==> src/rtl/jpeg_stream_packer_if.sv <==
// jpeg_stream_packer_if
// Groups the two streaming buses of the JPEG stream packer:
//   coder side  : in_data, in_valid, in_last  -> packer, in_hold  <- packer
//   buffer side : out_data, out_addr, out_valid <- packer, out_hold -> packer
// Modports:
//   slave  - the packer itself (sinks coder beats, sources buffer words)
//   master - the environment around it (coder + image buffer)
interface jpeg_stream_packer_if #(
    parameter int IN_BYTES  = 4,
    parameter int OUT_BYTES = 16,
    parameter int ADDR_W    = 20
);
    logic [8*IN_BYTES-1:0]  in_data;
    logic                   in_valid;
    logic                   in_last;
    logic                   in_hold;
    logic [8*OUT_BYTES-1:0] out_data;
    logic [ADDR_W-1:0]      out_addr;
    logic                   out_valid;
    logic                   out_hold;

    modport slave (
        input  in_data, in_valid, in_last, out_hold,
        output in_hold, out_data, out_addr, out_valid
    );

    modport master (
        output in_data, in_valid, in_last, out_hold,
        input  in_hold, out_data, out_addr, out_valid
    );
endinterface

==> src/rtl/jpeg_stream_packer.sv <==
// jpeg_stream_packer
// Capture controller and width packer between the JPEG entropy-coder stream
// and the image buffer. It arms on request, starts capturing on frame start,
// packs IN_BYTES-wide coder beats into OUT_BYTES-wide words tagged with their
// byte address, and reports final size, completion and overflow.
// Ports:
//   clk               single clock
//   reset             synchronous, active-high
//   start_capture_in  arm request pulse (honoured in IDLE and DONE)
//   abort_in          abandon capture, back to IDLE next cycle
//   frame_start_in    frame start pulse, moves ARMED to CAPTURE
//   byte_swap_in      1: in_data MSB byte is the first stream byte
//   bus               coder/buffer streams (slave modport)
//   image_valid_out   capture complete
//   image_size_out    bytes accepted (unpadded), registered on DONE entry
//   overflow_out      sticky: a beat was dropped because the buffer is full
//   busy_out          state is ARMED, CAPTURE or FLUSH
module jpeg_stream_packer #(
    parameter int IN_BYTES  = 4,
    parameter int OUT_BYTES = 16,
    parameter int ADDR_W    = 20,
    parameter int BUF_BYTES = 65536
) (
    input  logic              clk,
    input  logic              reset,
    input  logic              start_capture_in,
    input  logic              abort_in,
    input  logic              frame_start_in,
    input  logic              byte_swap_in,
    jpeg_stream_packer_if.slave bus,
    output logic              image_valid_out,
    output logic [ADDR_W-1:0] image_size_out,
    output logic              overflow_out,
    output logic              busy_out
);

    localparam int IN_W  = 8 * IN_BYTES;
    localparam int OUT_W = 8 * OUT_BYTES;
    localparam int SLOTS = OUT_BYTES / IN_BYTES;

    localparam logic [ADDR_W-1:0] OFF_MASK      = ADDR_W'(OUT_BYTES - 1);
    localparam logic [ADDR_W-1:0] LAST_SLOT_OFF = ADDR_W'(OUT_BYTES - IN_BYTES);
    localparam logic [ADDR_W:0]   BUF_LIMIT     = (ADDR_W + 1)'(BUF_BYTES);
    localparam logic [ADDR_W:0]   IN_STEP       = (ADDR_W + 1)'(IN_BYTES);

    typedef enum logic [2:0] {
        ST_IDLE,
        ST_ARMED,
        ST_CAPTURE,
        ST_FLUSH,
        ST_DONE
    } state_t;

    state_t             state_q;
    logic [ADDR_W-1:0]  size_q;
    logic [OUT_W-1:0]   acc_q;
    logic               swap_q;
    logic [OUT_W-1:0]   out_data_q;
    logic [ADDR_W-1:0]  out_addr_q;
    logic               out_valid_q;
    logic               image_valid_q;
    logic [ADDR_W-1:0]  image_size_q;
    logic               overflow_q;
    logic               busy_q;

    logic               in_hold_c;
    logic               beat_accept;
    logic               beat_drop;
    logic               word_done;
    logic [ADDR_W-1:0]  lane_off;
    logic [ADDR_W-1:0]  word_base;
    logic [IN_W-1:0]    beat_ordered;
    logic [OUT_W-1:0]   acc_merged;

    // Back-pressure: hold the coder while waiting for a frame, while draining,
    // and while a finished word is stuck at the buffer. IDLE/DONE never hold
    // so a coder running outside a capture cannot deadlock.
    assign in_hold_c = (state_q == ST_ARMED) ||
                       (state_q == ST_FLUSH) ||
                       ((state_q == ST_CAPTURE) && out_valid_q && bus.out_hold);

    assign beat_accept = (state_q == ST_CAPTURE) && bus.in_valid && !in_hold_c;

    // Once overflow is flagged the size is frozen, so every later beat of the
    // frame is dropped as well.
    assign beat_drop = overflow_q || (({1'b0, size_q} + IN_STEP) > BUF_LIMIT);

    assign lane_off  = size_q & OFF_MASK;
    assign word_base = size_q & ~OFF_MASK;

    // A word goes out when this beat fills its top slot or when the frame ends
    // with the word partial; both together still produce a single word.
    assign word_done = (lane_off == LAST_SLOT_OFF) || bus.in_last;

    // Put the beat into stream order: byte j of beat_ordered is the j-th
    // stream byte. Uses the swap setting captured at frame start.
    always_comb begin
        beat_ordered = '0;
        for (int j = 0; j < IN_BYTES; j++) begin
            if (swap_q) begin
                beat_ordered[8*j +: 8] = bus.in_data[8*(IN_BYTES-1-j) +: 8];
            end else begin
                beat_ordered[8*j +: 8] = bus.in_data[8*j +: 8];
            end
        end
    end

    // Drop the ordered beat into the slot addressed by the current byte
    // offset. The accumulator is zero above the fill point, so a partial word
    // comes out with zero padding for free.
    always_comb begin
        acc_merged = acc_q;
        for (int s = 0; s < SLOTS; s++) begin
            if (lane_off == ADDR_W'(s * IN_BYTES)) begin
                acc_merged[s*IN_W +: IN_W] = beat_ordered;
            end
        end
    end

    // Capture FSM with all outputs registered. abort_in beats every other
    // event; otherwise a taken word drops out_valid unless a new word is
    // issued in the same cycle (the later assignment wins).
    always_ff @(posedge clk) begin
        if (reset) begin
            state_q       <= ST_IDLE;
            size_q        <= '0;
            acc_q         <= '0;
            swap_q        <= 1'b0;
            out_data_q    <= '0;
            out_addr_q    <= '0;
            out_valid_q   <= 1'b0;
            image_valid_q <= 1'b0;
            image_size_q  <= '0;
            overflow_q    <= 1'b0;
            busy_q        <= 1'b0;
        end else if (abort_in) begin
            state_q     <= ST_IDLE;
            out_valid_q <= 1'b0;
            acc_q       <= '0;
            busy_q      <= 1'b0;
        end else begin
            if (out_valid_q && !bus.out_hold) begin
                out_valid_q <= 1'b0;
            end

            case (state_q)
                ST_IDLE, ST_DONE: begin
                    if (start_capture_in) begin
                        state_q       <= ST_ARMED;
                        size_q        <= '0;
                        acc_q         <= '0;
                        image_valid_q <= 1'b0;
                        overflow_q    <= 1'b0;
                        busy_q        <= 1'b1;
                    end
                end

                ST_ARMED: begin
                    if (frame_start_in) begin
                        state_q <= ST_CAPTURE;
                        swap_q  <= byte_swap_in;
                    end
                end

                ST_CAPTURE: begin
                    if (beat_accept) begin
                        if (beat_drop) begin
                            overflow_q <= 1'b1;
                        end else begin
                            size_q <= size_q + ADDR_W'(IN_BYTES);
                            if (word_done) begin
                                out_data_q  <= acc_merged;
                                out_addr_q  <= word_base;
                                out_valid_q <= 1'b1;
                                acc_q       <= '0;
                            end else begin
                                acc_q <= acc_merged;
                            end
                        end
                        if (bus.in_last) begin
                            state_q <= ST_FLUSH;
                        end
                    end
                end

                ST_FLUSH: begin
                    if (!out_valid_q || !bus.out_hold) begin
                        state_q       <= ST_DONE;
                        image_valid_q <= 1'b1;
                        image_size_q  <= size_q;
                        busy_q        <= 1'b0;
                    end
                end

                default: begin
                    state_q <= ST_IDLE;
                    busy_q  <= 1'b0;
                end
            endcase
        end
    end

    assign bus.in_hold    = in_hold_c;
    assign bus.out_data   = out_data_q;
    assign bus.out_addr   = out_addr_q;
    assign bus.out_valid  = out_valid_q;
    assign image_valid_out = image_valid_q;
    assign image_size_out  = image_size_q;
    assign overflow_out    = overflow_q;
    assign busy_out        = busy_q;

endmodule

==> src/flat_wrapper.sv <==
// flat-port wrapper written by rule: the top's interface ports become plain ports
module jpeg_stream_packer_flat 
#(
    parameter int IN_BYTES  = 4,
    parameter int OUT_BYTES = 16,
    parameter int ADDR_W    = 20,
    parameter int BUF_BYTES = 65536
)
  (clk, reset, start_capture_in, abort_in, frame_start_in, byte_swap_in, image_valid_out, image_size_out, overflow_out, busy_out, bus_in_data, bus_in_valid, bus_in_last, bus_out_hold, bus_in_hold, bus_out_data, bus_out_addr, bus_out_valid);
  jpeg_stream_packer_if #(.IN_BYTES(IN_BYTES), .OUT_BYTES(OUT_BYTES), .ADDR_W(ADDR_W)) bus_i ();
  input  logic clk;
  input  logic reset;
  input  logic start_capture_in;
  input  logic abort_in;
  input  logic frame_start_in;
  input  logic byte_swap_in;
  output logic image_valid_out;
  output logic [ADDR_W-1:0] image_size_out;
  output logic overflow_out;
  output logic busy_out;
  input wire logic [$bits(bus_i.in_data)-1:0] bus_in_data;
  input wire logic [$bits(bus_i.in_valid)-1:0] bus_in_valid;
  input wire logic [$bits(bus_i.in_last)-1:0] bus_in_last;
  input wire logic [$bits(bus_i.out_hold)-1:0] bus_out_hold;
  output wire logic [$bits(bus_i.in_hold)-1:0] bus_in_hold;
  output wire logic [$bits(bus_i.out_data)-1:0] bus_out_data;
  output wire logic [$bits(bus_i.out_addr)-1:0] bus_out_addr;
  output wire logic [$bits(bus_i.out_valid)-1:0] bus_out_valid;
  assign bus_i.in_data = bus_in_data;
  assign bus_i.in_valid = bus_in_valid;
  assign bus_i.in_last = bus_in_last;
  assign bus_i.out_hold = bus_out_hold;
  assign bus_in_hold = bus_i.in_hold;
  assign bus_out_data = bus_i.out_data;
  assign bus_out_addr = bus_i.out_addr;
  assign bus_out_valid = bus_i.out_valid;
  jpeg_stream_packer #(.IN_BYTES(IN_BYTES), .OUT_BYTES(OUT_BYTES), .ADDR_W(ADDR_W), .BUF_BYTES(BUF_BYTES)) u_core (.clk(clk), .reset(reset), .start_capture_in(start_capture_in), .abort_in(abort_in), .frame_start_in(frame_start_in), .byte_swap_in(byte_swap_in), .bus(bus_i), .image_valid_out(image_valid_out), .image_size_out(image_size_out), .overflow_out(overflow_out), .busy_out(busy_out));
endmodule
==> config.mk <==
export PLATFORM = ihp-sg13g2
export DESIGN_NAME = jpeg_stream_packer_flat
export DESIGN_NICKNAME = d
export VERILOG_FILES = /design/src/rtl/jpeg_stream_packer_if.sv /design/src/rtl/jpeg_stream_packer.sv /design/src/flat_wrapper.sv
export SDC_FILE = /design/constraint.sdc
export NUM_CORES = 1
export LEC_CHECK = 0
export ABC_AREA = 1
export CORE_MARGIN = 20
export CORE_UTILIZATION = 25
export DETAILED_ROUTE_END_ITERATION = 10
export DONT_BUFFER_PORTS = 1
export SLEW_MARGIN = 20
export SYNTH_ARGS = -nofsm -noshare
export SYNTH_HDL_FRONTEND = slang
export SYNTH_SLANG_ARGS = --single-unit
==> constraint.sdc <==
create_clock -name clk -period 1.4 [get_ports clk]
set_clock_uncertainty 0.15 [all_clocks]
set_input_delay 0.07 -clock clk [delete_from_list [all_inputs] [get_ports clk]]
set_output_delay 0.07 -clock clk [all_outputs]
set_load 0.02 [all_outputs]
==> impl.org, run 1 <==
** Status
- Status :: finished, violations left
- Violations in the final reports :: setup timing

** Timing
- Setup violations remaining at the end of the flow were counted as 284.
- Counting I/O delays and the setup requirement, the final critical path takes about 1.6 ns.
- The hold violation total from the final report came to 0.
- Max-fanout violation count :: 0
- Final setup margin :: -0.162 ns
- Tightest slew margin relative to the limit :: 90.4%
- Across all hold checks on the routed design, the worst slack comes to between 0.04 and 0.05 ns.
- Setup repair after global routing could not meet its margin everywhere.
- Max-slew violation count :: 0
- Of the available clock period, the critical path in the final layout requires 112%.
- Achievable clock frequency :: 0.640 GHz
- For the pin with the worst max-slew slack, the measured transition is 0.241 ns.

** CTS
- For the worst-skew pair, the clock arrives at the later sink with an insertion delay of ~0.27 ns.
- Number of clock sinks :: approximately 320
- H-tree level count :: 3
- The clock passes through at most 3 buffers.
- TritonCTS clock tree :: done
- CTS Buf Count :: 49
- Clock-pin slew was measured on the worst setup and hold paths at roughly 0.02 ns.
- In this run the clock root is driven by a buf_16.

** Logic synthesis
- The largest total area in the synthesized netlist belongs to dfrbpq_1.
- Flop and latch count out of synthesis :: approximately 320
- Most frequent cells after synthesis :: a21oi_1, dfrbpq_1, o21ai_1
- In the synthesized netlist the dominant register cell turns out to be dfrbpq_1.
- Avg Synthesized Cell Area :: approximately 15 µm²
- Gate Count Post-Synth :: about 1800
- The share of the Yosys chip area taken by registers is a little under three fifths.
- Main area contributors after synthesis :: dfrbpq_1, a21oi_1, o21ai_1
- Yosys cell types :: 26
- Among all cell types in the netlist, the one instantiated most often is a21oi_1.
- Ys Warns :: 1
- After synthesis, the largest area contributor takes up roughly 56% of total cell area.
- The mapped netlist covers 27500 µm².

** Cells and area
- Antenna Cells :: 0
- Across the whole layout, storage elements account for approximately 15000 µm².
- Signed area change from the synthesized netlist to the final layout :: 46.8%
- Finished Cell Area :: 40300 µm²
- Of the cells placed in the final design, the portion with a size suffix greater than 1 is between 20% and 30%.
- The multi-input combinational cells in the finished layout cover a total of 11000 µm².
- Final-stage net count :: about 2500
- Final std cells w/o fill :: 2447
- The layout has 6765 filler cells.

** Global route
- For this run the aggregate overflow at the end of global routing stands at 0.
- Number of antenna violations at the first check in global routing :: 0
- The first global-routing pass estimated slightly above 100000 µm of wire.
- Global routing consumed, over all layers together, roughly 6.7% of the routing resources.
- The number of global-route vias before repair was 13419.
- Largest net degree at the start of global routing :: 9

** Setup path
- Endpoint type of the worst setup path :: flip-flop
- WP data arrival :: about 1.6 ns
- The critical path in this run is classified as flip-flop to flip-flop.
- In this run the worst path has a maximum fanout of 4.
- The worst setup path is launched from a flip-flop.
- Data on the critical path is required at its endpoint by 1.40 ns.

** Placed design
- Global placer's final weighted congestion :: approximately 0.53
- Worst setup slack before clock tree synthesis :: -0.224 ns
- After detailed placement, the design holds a cell count of ~2300.
- Once placement finished, the instance area stood at 33300 µm².
- Summed over all nets, the half-perimeter wirelength after detailed placement is roughly 56000 µm.
- Number of I/O port buffers :: 0

** Detailed routing
- For this block, the via count after detailed routing is around 13000.
- The count of nets left with antenna violations once routing finished came out at 0.
- Initial drt markers :: 525
- After detailed routing, the number of vias per cell comes to roughly 5.4.
- Metal3 Wirelength :: ~35000 µm
- After detailed routing, the average wire length per cell comes to around 30 µm.
- The final layout contains routed wiring with a total length of ~73000 µm.
- Count of TritonRoute iterations in the first routing pass :: 4
- In the final routing, the length of wire on Metal2 measures about 36000 µm.
- Metal4 WL :: roughly 1400 µm
- After detailed routing, the number of remaining DRC violations is 0.

** Power
- The completed layout was analyzed and its total power is around 24000 µW.
- Power density over the cells :: between 500 and 600 nW/µm²
- Summed over all cells, the static leakage comes to ~4.6 µW.
- VDD IR-drop max :: 20400 µV

** Die
- The core region is between 100000 and 150000 µm².
- In this run the vertical extent of the chip is 372 µm.
- I/O pin total :: between 200 and 250
- The floorplan has 87 rows.
- Once the floorplan was initialized, standard cells occupied between 20% and 30% of the core.
- Die Area :: about 140000 µm²
- Well tap count :: 0
- The die is between 300 and 400 µm wide.

** Job
- Max capacitance violation total :: 0

** Worst hold path
- The tightest min-delay check is of the input pin to flip-flop type.
[cells in the final DEF, fill, tap and decap left out]
cell type / netlist / layout
tielo: 1 / 6
o21ai_1: 259 / 259
buf_8: 1 / 107
nand2_1: 83 / 79
nand3b_1: 2 / 2
and2_1: 1 / 1
inv_1: 241 / 237
inv_4: 1 / 1
nor2b_2: 2 / 3
nand2b_1: 35 / 34
dlygate4sd3_1: 0 / 9
nand4_1: 2 / 2
buf_1: 108 / 176
inv_8: 0 / 2
inv_2: 3 / 5
nor3_2: 10 / 121
dfrbpq_1: 316 / 311
nor3_1: 138 / 27
inv_16: 0 / 1
a21oi_1: 328 / 233
tiehi: 1 / 316
buf_16: 0 / 118
dfrbpq_2: 0 / 5
and3_1: 7 / 7
buf_2: 26 / 54
buf_4: 12 / 21
nor2_1: 187 / 120
nor2b_1: 2 / 1
nand3_1: 9 / 9
a21oi_2: 0 / 95
nand2_2: 5 / 9
nand2b_2: 0 / 1
nor2_2: 8 / 75
[worst max-delay path, stage by stage (launching register included)]
cell and delay [ns]:
dfrbpq_2 0.18, nor3_2 0.11, nand3_1 0.12, buf_2 0.11, nand2_1 0.04, nand3_1 0.10, buf_2 0.11, nor2_2 0.10
buf_8 0.11, inv_8 0.03, buf_16 0.07, nor2_2 0.07, nor2_2 0.04, nor3_2 0.08
[worst paths after layout]
check	cells after the start	start	slack (ns)	to
setup / recovery	13	u_core.size_q[18]$_SDFFE_PP0P_	-0.16	u_core.size_q[12]$_SDFFE_PP0P_
hold / removal	6	bus_in_last	0.05	u_core.acc_q[76]$_SDFFE_PP0P_
setup reg to reg	13	u_core.size_q[18]$_SDFFE_PP0P_	-0.16	u_core.size_q[12]$_SDFFE_PP0P_
hold reg to reg	2	u_core.acc_q[118]$_SDFFE_PP0P_	0.13	u_core.acc_q[118]$_SDFFE_PP0P_
[layer usage]
layer | track usage, % | share of wire [%]
Metal3 | 11.7 | 48
Metal5 | 0 | 0.0055
Metal4 | 0.113 | 1.9
Metal2 | 15.2 | 50
[sequential cells by signal (all words and copies together), names as in the netlist]
register and cells:
u_core.bus.out_data 128, u_core.acc_q 128, u_core.swap_q 1, u_core.bus.out_valid 1
u_core.overflow_out 1, u_core.busy_out 1, u_core.bus.out_addr 16, u_core.image_valid_out 1
u_core.image_size_out 18, u_core.state_q 3, u_core.size_q 18
[timing repair]
item,CTS,global route
endpoints found under the setup margin,286,299
hold buffers,9,0
pin swaps,75,43
setup buffers,29,19
endpoints found under the hold margin,37,0
resized for setup,359,173
[where the power goes]
group	switching, µW	internal, µW	total (µW)
combinational	1640	1440	3080
sequential	115	12500	12600
clock	2730	5150	7880
[through the flow]
| stage | setup TNS (ns) | util (%) |
|---|---|---|
| global route | -54.25 | 37.0 |
| finish | -24.46 | 37.0 |
| global placement | -37.28 | 30.5 |
| floorplan | 0 | - |
| CTS | -18.60 | 35.6 |
| detailed placement | -40.06 | 30.5 |
[cell type report]
class / count / share of cell area, %
Multi-Input combinational cell: 1078 / 27.3
Tie cell: 322 / 5.79
Clock buffer: 50 / 5.57
Clock inverter: 1 / 0.0135
Timing Repair Buffer: 435 / 19.5
Inverter: 245 / 3.48
Sequential cell: 316 / 38.4
[kinds of logic (layout without fill, tap and decap cells)]
logic type	Yosys count	after routing	synth area share, %
compound gates	587	587	19.4
other cells	2	322	0.0528
simple gates	491	491	14.9
flops	316	316	56.3
buf+inv	392	731	9.32
Note: power is estimated with default switching activity, not from simulation.
==> run 2: changes to the inputs <==
==> constraint.sdc (replaced) <==
create_clock -name clk -period 1.7 [get_ports clk]
set_clock_uncertainty 0.15 [all_clocks]
set_input_delay 0.085 -clock clk [delete_from_list [all_inputs] [get_ports clk]]
set_output_delay 0.085 -clock clk [all_outputs]
set_load 0.02 [all_outputs]
==> impl.org, run 2 (synthesis results as in run 1) <==
** Status
- The run finished with clean final reports.

** Die
- The die width came to 372 µm (unchanged).
- Core outline area :: 109000 µm² (unchanged)
- The chip height was 372 µm (unchanged).
- The total die area was 138000 µm² (unchanged).
- Site row count :: 87 (unchanged)
- The initial cell density of the core is 25.2% (unchanged).
- I/O pin total :: 214 (unchanged)
- Well tap count :: 0 (unchanged)

** Timing
- Final count of negative-setup-slack endpoints :: 0 (-100%)
- The final worst setup slack is 0.0609 ns (+0.223 ns).
- Shortest period the worst path allows :: 1.64 ns (+0.0769 ns)
- The timing-limited maximum frequency came to 0.610 GHz (-4.7%).
- Tightest slew margin relative to the limit :: 82.8% (-7.6 points)
- The worst slack on hold paths was 0.0907 ns (+0.0447 ns).
- The final number of max-transition violations is 0 (unchanged).
- The number of max-fanout violations in the final report was 0 (unchanged).
- Portion of the clock cycle consumed by the worst path in the final layout :: 96.4% (-15 points)
- The hold violation total from the final report came to 0 (unchanged).
- Setup repair after global routing could not meet its margin everywhere.
- The actual transition at the worst max-transition pin came to 0.432 ns (+0.191 ns).
- The sum of negative setup slack was 0 ns (+24.46 ns).

** Global route
- The first-pass GRT wire length was 98400 µm (-5.2%).
- The final global-route overflow total is 0 (unchanged).
- The total routing resource utilization after global routing came to 6.36% (-0.32 points).
- The number of antenna violations at the first check in global routing is 0 (unchanged).
- The largest net degree at the start of global routing came to 9 (unchanged).
- The number of global-route vias before repair came to 13004 (-3.1%).

** CTS
- TritonCTS built the clock tree.
- The clock latency reported for the late side of the worst-skew pair is 0.28 ns (about the same).
- The clock-pin slew reported for the worst setup and hold paths after clock tree synthesis came to 0.02 ns (about the same).
- Root buffer selected by CTS :: buf_16
- The maximum clock path buffer count was 3 (unchanged).
- H-tree level count :: 3 (unchanged)
- The clock sink total is 316 (unchanged).
- The number of CTS-inserted buffers came to 49 (unchanged).

** Setup path
- The largest stage delay on the critical path came to 0.18 ns (about the same).
- Endpoint type of the worst setup path :: flip-flop
- Following the worst setup path forward leads to its endpoint at u_core.bus.out_data[17]$_SDFFE_PP0P_.
- Crit path max fanout :: 8 (+4)
- Depth of the worst register-to-register path :: 10 (-3)
- For this design, the slowest cell found on the critical path is dfrbpq_2.
- The most critical setup path has its startpoint at u_core.size_q[17]$_SDFFE_PP0P_.
- Setup CP Type :: flip-flop to flip-flop
- Sequence of cells on the critical path :: nor3_2 -> nand3_1 -> nand2b_2 -> nor2_2 -> nand3_1 -> buf_8 -> buf_16 -> buf_8 -> o21ai_1 -> a21oi_1
- The signal arrival time at the worst endpoint was 1.64 ns (+0.08 ns).
- The required time of the worst setup path was 1.70 ns (+0.30 ns).
- Reg-to-reg startpoint :: u_core.size_q[17]$_SDFFE_PP0P_
- Destination of the worst register-to-register timing path :: u_core.bus.out_data[17]$_SDFFE_PP0P_
- Internal reg-to-reg setup slack :: 0.06 ns (+0.22 ns)
- CP startpoint kind :: flip-flop

** Cells and area
- Final std cells w/o fill :: 2337 (-4.5%)
- The library cell used most frequently in the layout, excluding fill and tap cells, is a21oi_1.
- Leading cell types in the layout, fill and taps excluded :: a21oi_1, tiehi, dfrbpq_1, o21ai_1, inv_1
- The area of all placed cells without fillers was 34400 µm² (-15%).
- Final-stage net count :: 2378 (-4.4%)
- The share of layout cells above drive strength 1 was 9.54% (-16 points).
- From synthesis to final layout, the design area changed by 25.1%.
- The number of inserted diodes is 0 (unchanged).

** Worst hold path
- In this run the worst hold path is classified as input pin to flip-flop.

** Power
- VDD IR-drop max :: 8110 µV (-60%)
- The static leakage power was 4.83 µW (+5.0%).
- The power density normalized to cell area is 536 nW/µm² (-8.3%).

** Detailed routing
- Vias per cell :: 5.42 (+0.44%)
- The DRC violation count after routing was 0 (unchanged).
- Count of TritonRoute iterations in the first routing pass :: 5 (+1)
- Initial drt markers :: 511 (-2.7%)
- Routed WL per cell :: 29.2 µm (-1.6%)
- The total routed wirelength was 68300 µm (-6.0%).
- The count of nets left with antenna violations after detail routing came to 0 (unchanged).
- Via count of the routed design :: 12668 (-4.1%)

** Placed design
- The half-perimeter wire length after detailed placement was 55000 µm (-1.5%).
- Global placer's final weighted congestion :: 0.530 (+0.84%)
- Worst setup slack before clock tree synthesis :: -0.0112 ns (+0.212 ns)
- The count of input and output buffers came to 0 (unchanged).
- Instance area at placement :: 31300 µm² (-5.9%)
- # placed instances :: 2259 (-3.8%)

** Job
- The number of max-cap violations was 0 (unchanged).
==> run 2: cell count changes in the layout (fill, tap and decap cells not counted), moves of 6 or more <==
cell,previous run,this run
nor3_1,27,135
nor2_1,120,186
buf_8,107,26
buf_16,118,58
a21oi_2,95,0
buf_2,54,76
nor2_2,75,9
nor3_2,121,13
a21oi_1,233,328
buf_1,176,182
==> run 2: timing repair <==
item                                    4_1_cts  5_1_grt
hold buffers                                 10        0
endpoints found under the hold margin        22        0
pin swaps                                     2       21
endpoints found under the setup margin       43      228
resized for setup                             1       71
cloned                                        0        0
setup buffers                                 1       16
==> run 2: worst min-delay path by stage <==
stage / from / to / slack, ns / cells after the start
6_report: bus_in_data[0] / u_core.bus.out_data[120]$_SDFFE_PP0P_ / 0.09 / 5
5_1_grt: bus_in_data[0] / u_core.bus.out_data[120]$_SDFFE_PP0P_ / 0.06 / 5
4_1_cts: bus_in_last / u_core.bus.out_valid$_SDFF_PP0_ / 0.005 / 5
3_5_place_dp: reset / u_core.image_valid_out$_SDFFE_PP0P_ / 0.002 / 1
3_3_place_gp: reset / u_core.image_valid_out$_SDFFE_PP0P_ / 0.0006 / 1
2_1_floorplan: reset / u_core.image_valid_out$_SDFFE_PP0P_ / -0.01 / 1
==> run 2: area by class of cell <==
class	count	area, µm²
Sequential cell	316	15500
Inverter	245	1350
Clock inverter	2	14.5
Fill cell	7162	74500
Timing Repair Buffer	325	3510
Clock buffer	49	2220
Tie cell	322	2340
Multi-Input combinational cell	1078	9460
==> run 2: critical path, delay by kind of cell (launching register included) <==
family                 cells  cell delay [ns]
DFF                        1             0.18
and+or+nand+nor            5             0.65
buffers and inverters      3             0.34
AOI/OAI and AO/OA          2             0.20
==> run 2: routing by layer <==
layer / GRT usage, % / share of wire, % / wire length (µm) / vias to the layer above
Metal3: 11.7 / 51 / 34700 / 176
Metal2: 13.9 / 48 / 32500 / 5597
Metal1: - / - / - / 6890
Metal5: 0 / 0.057 / 39 / -
Metal4: 0 / 1.5 / 1060 / 5
==> run 2: through the flow <==
stage               util [%]  power, µW
floorplan                  -      11400
global placement        28.7      11900
detailed placement      28.7      11900
CTS                     31.0      18500
global route            31.6      19000
finish                  31.6      18400
==> run 2: power by group <==
group / total, µW / internal [µW] / switching, µW
combinational: 1550 / 512 / 1040
sequential: 10400 / 10300 / 90.0
clock: 6500 / 4200 / 2290
total: 18400 / 15000 / 3420
==> run 3: changes to the inputs <==
--- a/config.mk
+++ b/config.mk
@@ -10,6 +10,7 @@
 export CORE_UTILIZATION = 25
 export DETAILED_ROUTE_END_ITERATION = 10
 export DONT_BUFFER_PORTS = 1
+export PLACE_DENSITY = 0.47
 export SLEW_MARGIN = 20
 export SYNTH_ARGS = -nofsm -noshare
 export SYNTH_HDL_FRONTEND = slang
==> impl.org, run 3 (synthesis results as in run 1) <==
** Timing
- Number of hold violations in the final report :: 12 (+12)
- The final count of negative-setup-slack endpoints is 0 (unchanged).
- Shortest period the worst path allows :: 1.62 ns (-0.0218 ns)
- Unrepaired setup endpoints after global routing :: yes
- Max-slew violation count :: 0 (unchanged)
- The actual transition at the worst max-transition pin came to 0.453 ns (+0.0210 ns).
- Max-fanout violation count :: 0 (unchanged)
- Tightest slew margin relative to the limit :: 81.9% (-0.84 points)
- Final hold slack :: -0.0939 ns (-0.185 ns)
- The timing-limited maximum frequency is 0.618 GHz (+1.3%).
- Portion of the clock cycle consumed by the worst path in the final layout :: 95.1% (-1.3 points)

** Cells and area
- The sequential cell area in the final layout is 15500 µm² (about the same).
- Leading cell types in the layout, fill and taps excluded :: a21oi_1, tiehi, dfrbpq_1, o21ai_1, inv_1
- The share of layout cells above drive strength 1 is 9.33% (-0.21 points).
- Antenna Cells :: 0 (unchanged)
- Final-stage net count :: 2378 (unchanged)
- Multi-input gate area :: 9460 µm² (about the same)
- Finished Cell Area :: 34200 µm² (-0.68%)
- Leaving out fill and tap cells, the most frequent cell in the layout is a21oi_1.
- Signed area change from the synthesized netlist to the final layout :: 24.3%
- Filler Cells Inserted :: 7294 (+1.8%)

** Worst hold path
- Hold Crit Class :: input pin to flip-flop
- The path with the worst hold slack has its endpoint at u_core.swap_q$_SDFFE_PP0P_.
- The worst hold path begins at abort_in.
- The cell depth of the worst hold path came to 2 (-3).

** Detailed routing
- The count of nets left with antenna violations after detail routing was 0 (unchanged).
- The number of iterations in the first detailed-routing pass was 5 (unchanged).
- Vias per cell :: 5.56 (+2.5%)
- The total routed wirelength was 71100 µm (+4.1%).
- Initial drt markers :: 492 (-3.7%)
- The average wire per standard cell was 30.4 µm (+4.2%).
- Via count of the routed design :: 12981 (+2.5%)
- Count of unresolved DRC violations after routing :: 0 (unchanged)

** Global route
- The first-pass GRT wire length was 102000 µm (+3.9%).
- The total routing resource utilization after global routing came to 6.61% (+0.25 points).
- Number of global-route vias before repair :: 13200 (+1.5%)
- The largest net degree at the start of global routing is 9 (unchanged).
- The number of antenna violations at the first check in global routing is 0 (unchanged).
- The final global-route overflow total was 0 (unchanged).

** Power
- VDD IR-drop max :: 5730 µV (-29%)
- Part of the power in the clock network :: 35.2% (about the same)
- The internal power consumption came to 15000 µW (about the same).
- Switching part of the total :: 18.4% (-0.16 points)
- Register share of total power :: 56.5% (about the same)
- The part of the total power dissipated in combinational logic was 8.3% (about the same).
- Leakage component of the power :: 4.81 µW (-0.37%)
- The net load switching power is 3380 µW (-1.1%).
- The power density normalized to cell area came to 538 nW/µm² (+0.42%).
- The overall power is 18400 µW (-0.26%).

** Die
- The initial cell density of the core came to 25.2% (unchanged).
- Die height :: 372 µm (unchanged)
- I/O pin total :: 214 (unchanged)
- The number of placement rows was 87 (unchanged).
- Well tap count :: 0 (unchanged)
- The die width came to 372 µm (unchanged).
- Core outline area :: 109000 µm² (unchanged)
- Die Area :: 138000 µm² (unchanged)

** Setup path
- Sum of buffers and inverters on the critical path :: 6 (+3)
- Endpoint type of the worst setup path :: flip-flop
- CP max-delay cell :: dfrbpq_2
- Sequence of cells on the critical path :: inv_2 -> nor2_2 -> nand2_2 -> buf_2 -> nand2_1 -> nand3_1 -> buf_8 -> nor2_2 -> buf_8 -> inv_4 -> buf_4 -> nor2_2 -> nor2_1 -> nor3_2
- The required time of the worst setup path came to 1.70 ns (about the same).
- Reg-to-reg startpoint :: u_core.state_q[1]$_SDFFE_PP0P_
- Cell with the most instances on the worst path :: nor2_2
- In this design, the largest share of critical-path delay is due to simple AND/OR/NAND/NOR gates.
- The depth of the worst register-to-register path came to 14 (+4).
- STA classifies the critical path startpoint as a flip-flop.
- WP data arrival :: 1.62 ns (-0.02 ns)
- The worst setup path is of the flip-flop to flip-flop kind.
- The endpoint identified for the worst register-to-register timing path is u_core.size_q[7]$_SDFFE_PP0P_.
- The maximum fanout along the worst path was 7 (-1).
- The largest stage delay on the critical path is 0.19 ns (about the same).
- The reg-to-reg setup timing slack was 0.08 ns (+0.02 ns).

** Status
- The final reports fail on hold timing.
- Status :: finished, violations left

** CTS
- Root buffer selected by CTS :: buf_16
- The clock sink total is 316 (unchanged).
- CTS Buf Count :: 49 (unchanged)
- Clock-pin slew on the worst setup and hold paths :: 0.03 ns (about the same)
- The maximum clock path buffer count is 3 (unchanged).
- Clock latency on the worst-skew pair :: 0.28 ns (about the same)
- TritonCTS clock tree :: done
- Hold buffer count at cts :: 12 (+2)
- H-tree level count :: 3 (unchanged)

** Placed design
- Instance area at placement :: 31200 µm² (-0.25%)
- The half-perimeter wire length after detailed placement was 56800 µm (+3.2%).
- Number of I/O port buffers :: 0 (unchanged)
- The weighted congestion reported at the end of routability-driven placement is 0.544 (+2.6%).

** Job
- Max capacitance violation total :: 0 (unchanged)
## run 3: cell types whose count changed in the layout (fill, tap and decap cells not counted), sizes merged
cell         delta
buf             -2
dlygate4sd3     +2
inv             -1
## run 3: stage by stage
stage / std cells / worst slack, ns / setup TNS, ns / utilization (%) / hold WS (ns)
2_1_floorplan: 2108 / 0.284 / 0 / - / -0.0123
3_3_place_gp: 2255 / -0.117 / -7.31 / 28.7 / -0.00951
3_5_place_dp: 2256 / -0.194 / -15.96 / 28.7 / -0.00747
4_1_cts: 2322 / -0.00916 / -0.00916 / 31.0 / -0.147
5_1_grt: 2336 / -0.0212 / -0.0905 / 31.4 / -0.120
6_report: 2336 / 0.0827 / 0 / 31.4 / -0.0939
## run 3: timing repair
item	in CTS	in global routing
setup endpoints to repair	137	215
setup buffers	4	15
resized for setup	13	47
pin swaps	4	19
endpoints found under the hold margin	20	13
## run 3: worst max-delay path by stage
| stage | start | to | slack, ns | depth (start not counted) |
|---|---|---|---|---|
| floorplan | u_core.bus.out_valid$_SDFF_PP0_ | u_core.size_q[12]$_SDFFE_PP0P_ | 0.28 | 13 |
| global placement | u_core.state_q[1]$_SDFFE_PP0P_ | u_core.bus.out_data[76]$_SDFFE_PP0P_ | -0.12 | 11 |
| detailed placement | u_core.size_q[16]$_SDFFE_PP0P_ | u_core.bus.out_data[82]$_SDFFE_PP0P_ | -0.19 | 9 |
| CTS | u_core.size_q[16]$_SDFFE_PP0P_ | u_core.size_q[8]$_SDFFE_PP0P_ | -0.009 | 12 |
| global route | u_core.size_q[18]$_SDFFE_PP0P_ | u_core.bus.out_data[86]$_SDFFE_PP0P_ | -0.02 | 10 |
| finish | u_core.state_q[1]$_SDFFE_PP0P_ | u_core.size_q[7]$_SDFFE_PP0P_ | 0.08 | 14 |
## run 3: power groups by stage
stage	clock network [µW]	registers (µW)	logic, µW
detailed placement	0	10500	1440
finish	6470	10400	1520
CTS	6580	10400	1480
global placement	0	10500	1440
global route	6860	10400	1710
floorplan	0	10400	913
## run 3: layout make-up
cell class / count / area share (%)
flip-flops and latches: 316 / 45.3
tie cells: 322 / 6.84
clock inverters: 1 / 0.0319
clock buffers: 49 / 6.51
repair buffers: 325 / 9.63
multi-input cells: 1078 / 27.7
inverters: 245 / 3.96
## run 3: layer usage
layer	routed length (µm)	global-route usage, %	share of wire [%]	vias to the layer above
Metal3	34600	11.8	49	178
Metal4	969	0	1.4	2
Metal5	50	0	0.070	-
Metal2	35400	14.9	50	5891
Metal1	-	-	-	6910
## run 3: worst register-to-register path, stage delays in order (launching register included)
cell      delay [ns]
dfrbpq_2        0.19
inv_2           0.04
nor2_2          0.08
nand2_2         0.12
buf_2           0.11
nand2_1         0.05
nand3_1         0.12
buf_8           0.12
nor2_2          0.09
buf_8           0.09
inv_4           0.04
buf_4           0.10
nor2_2          0.08
nor2_1          0.05
nor3_2          0.06
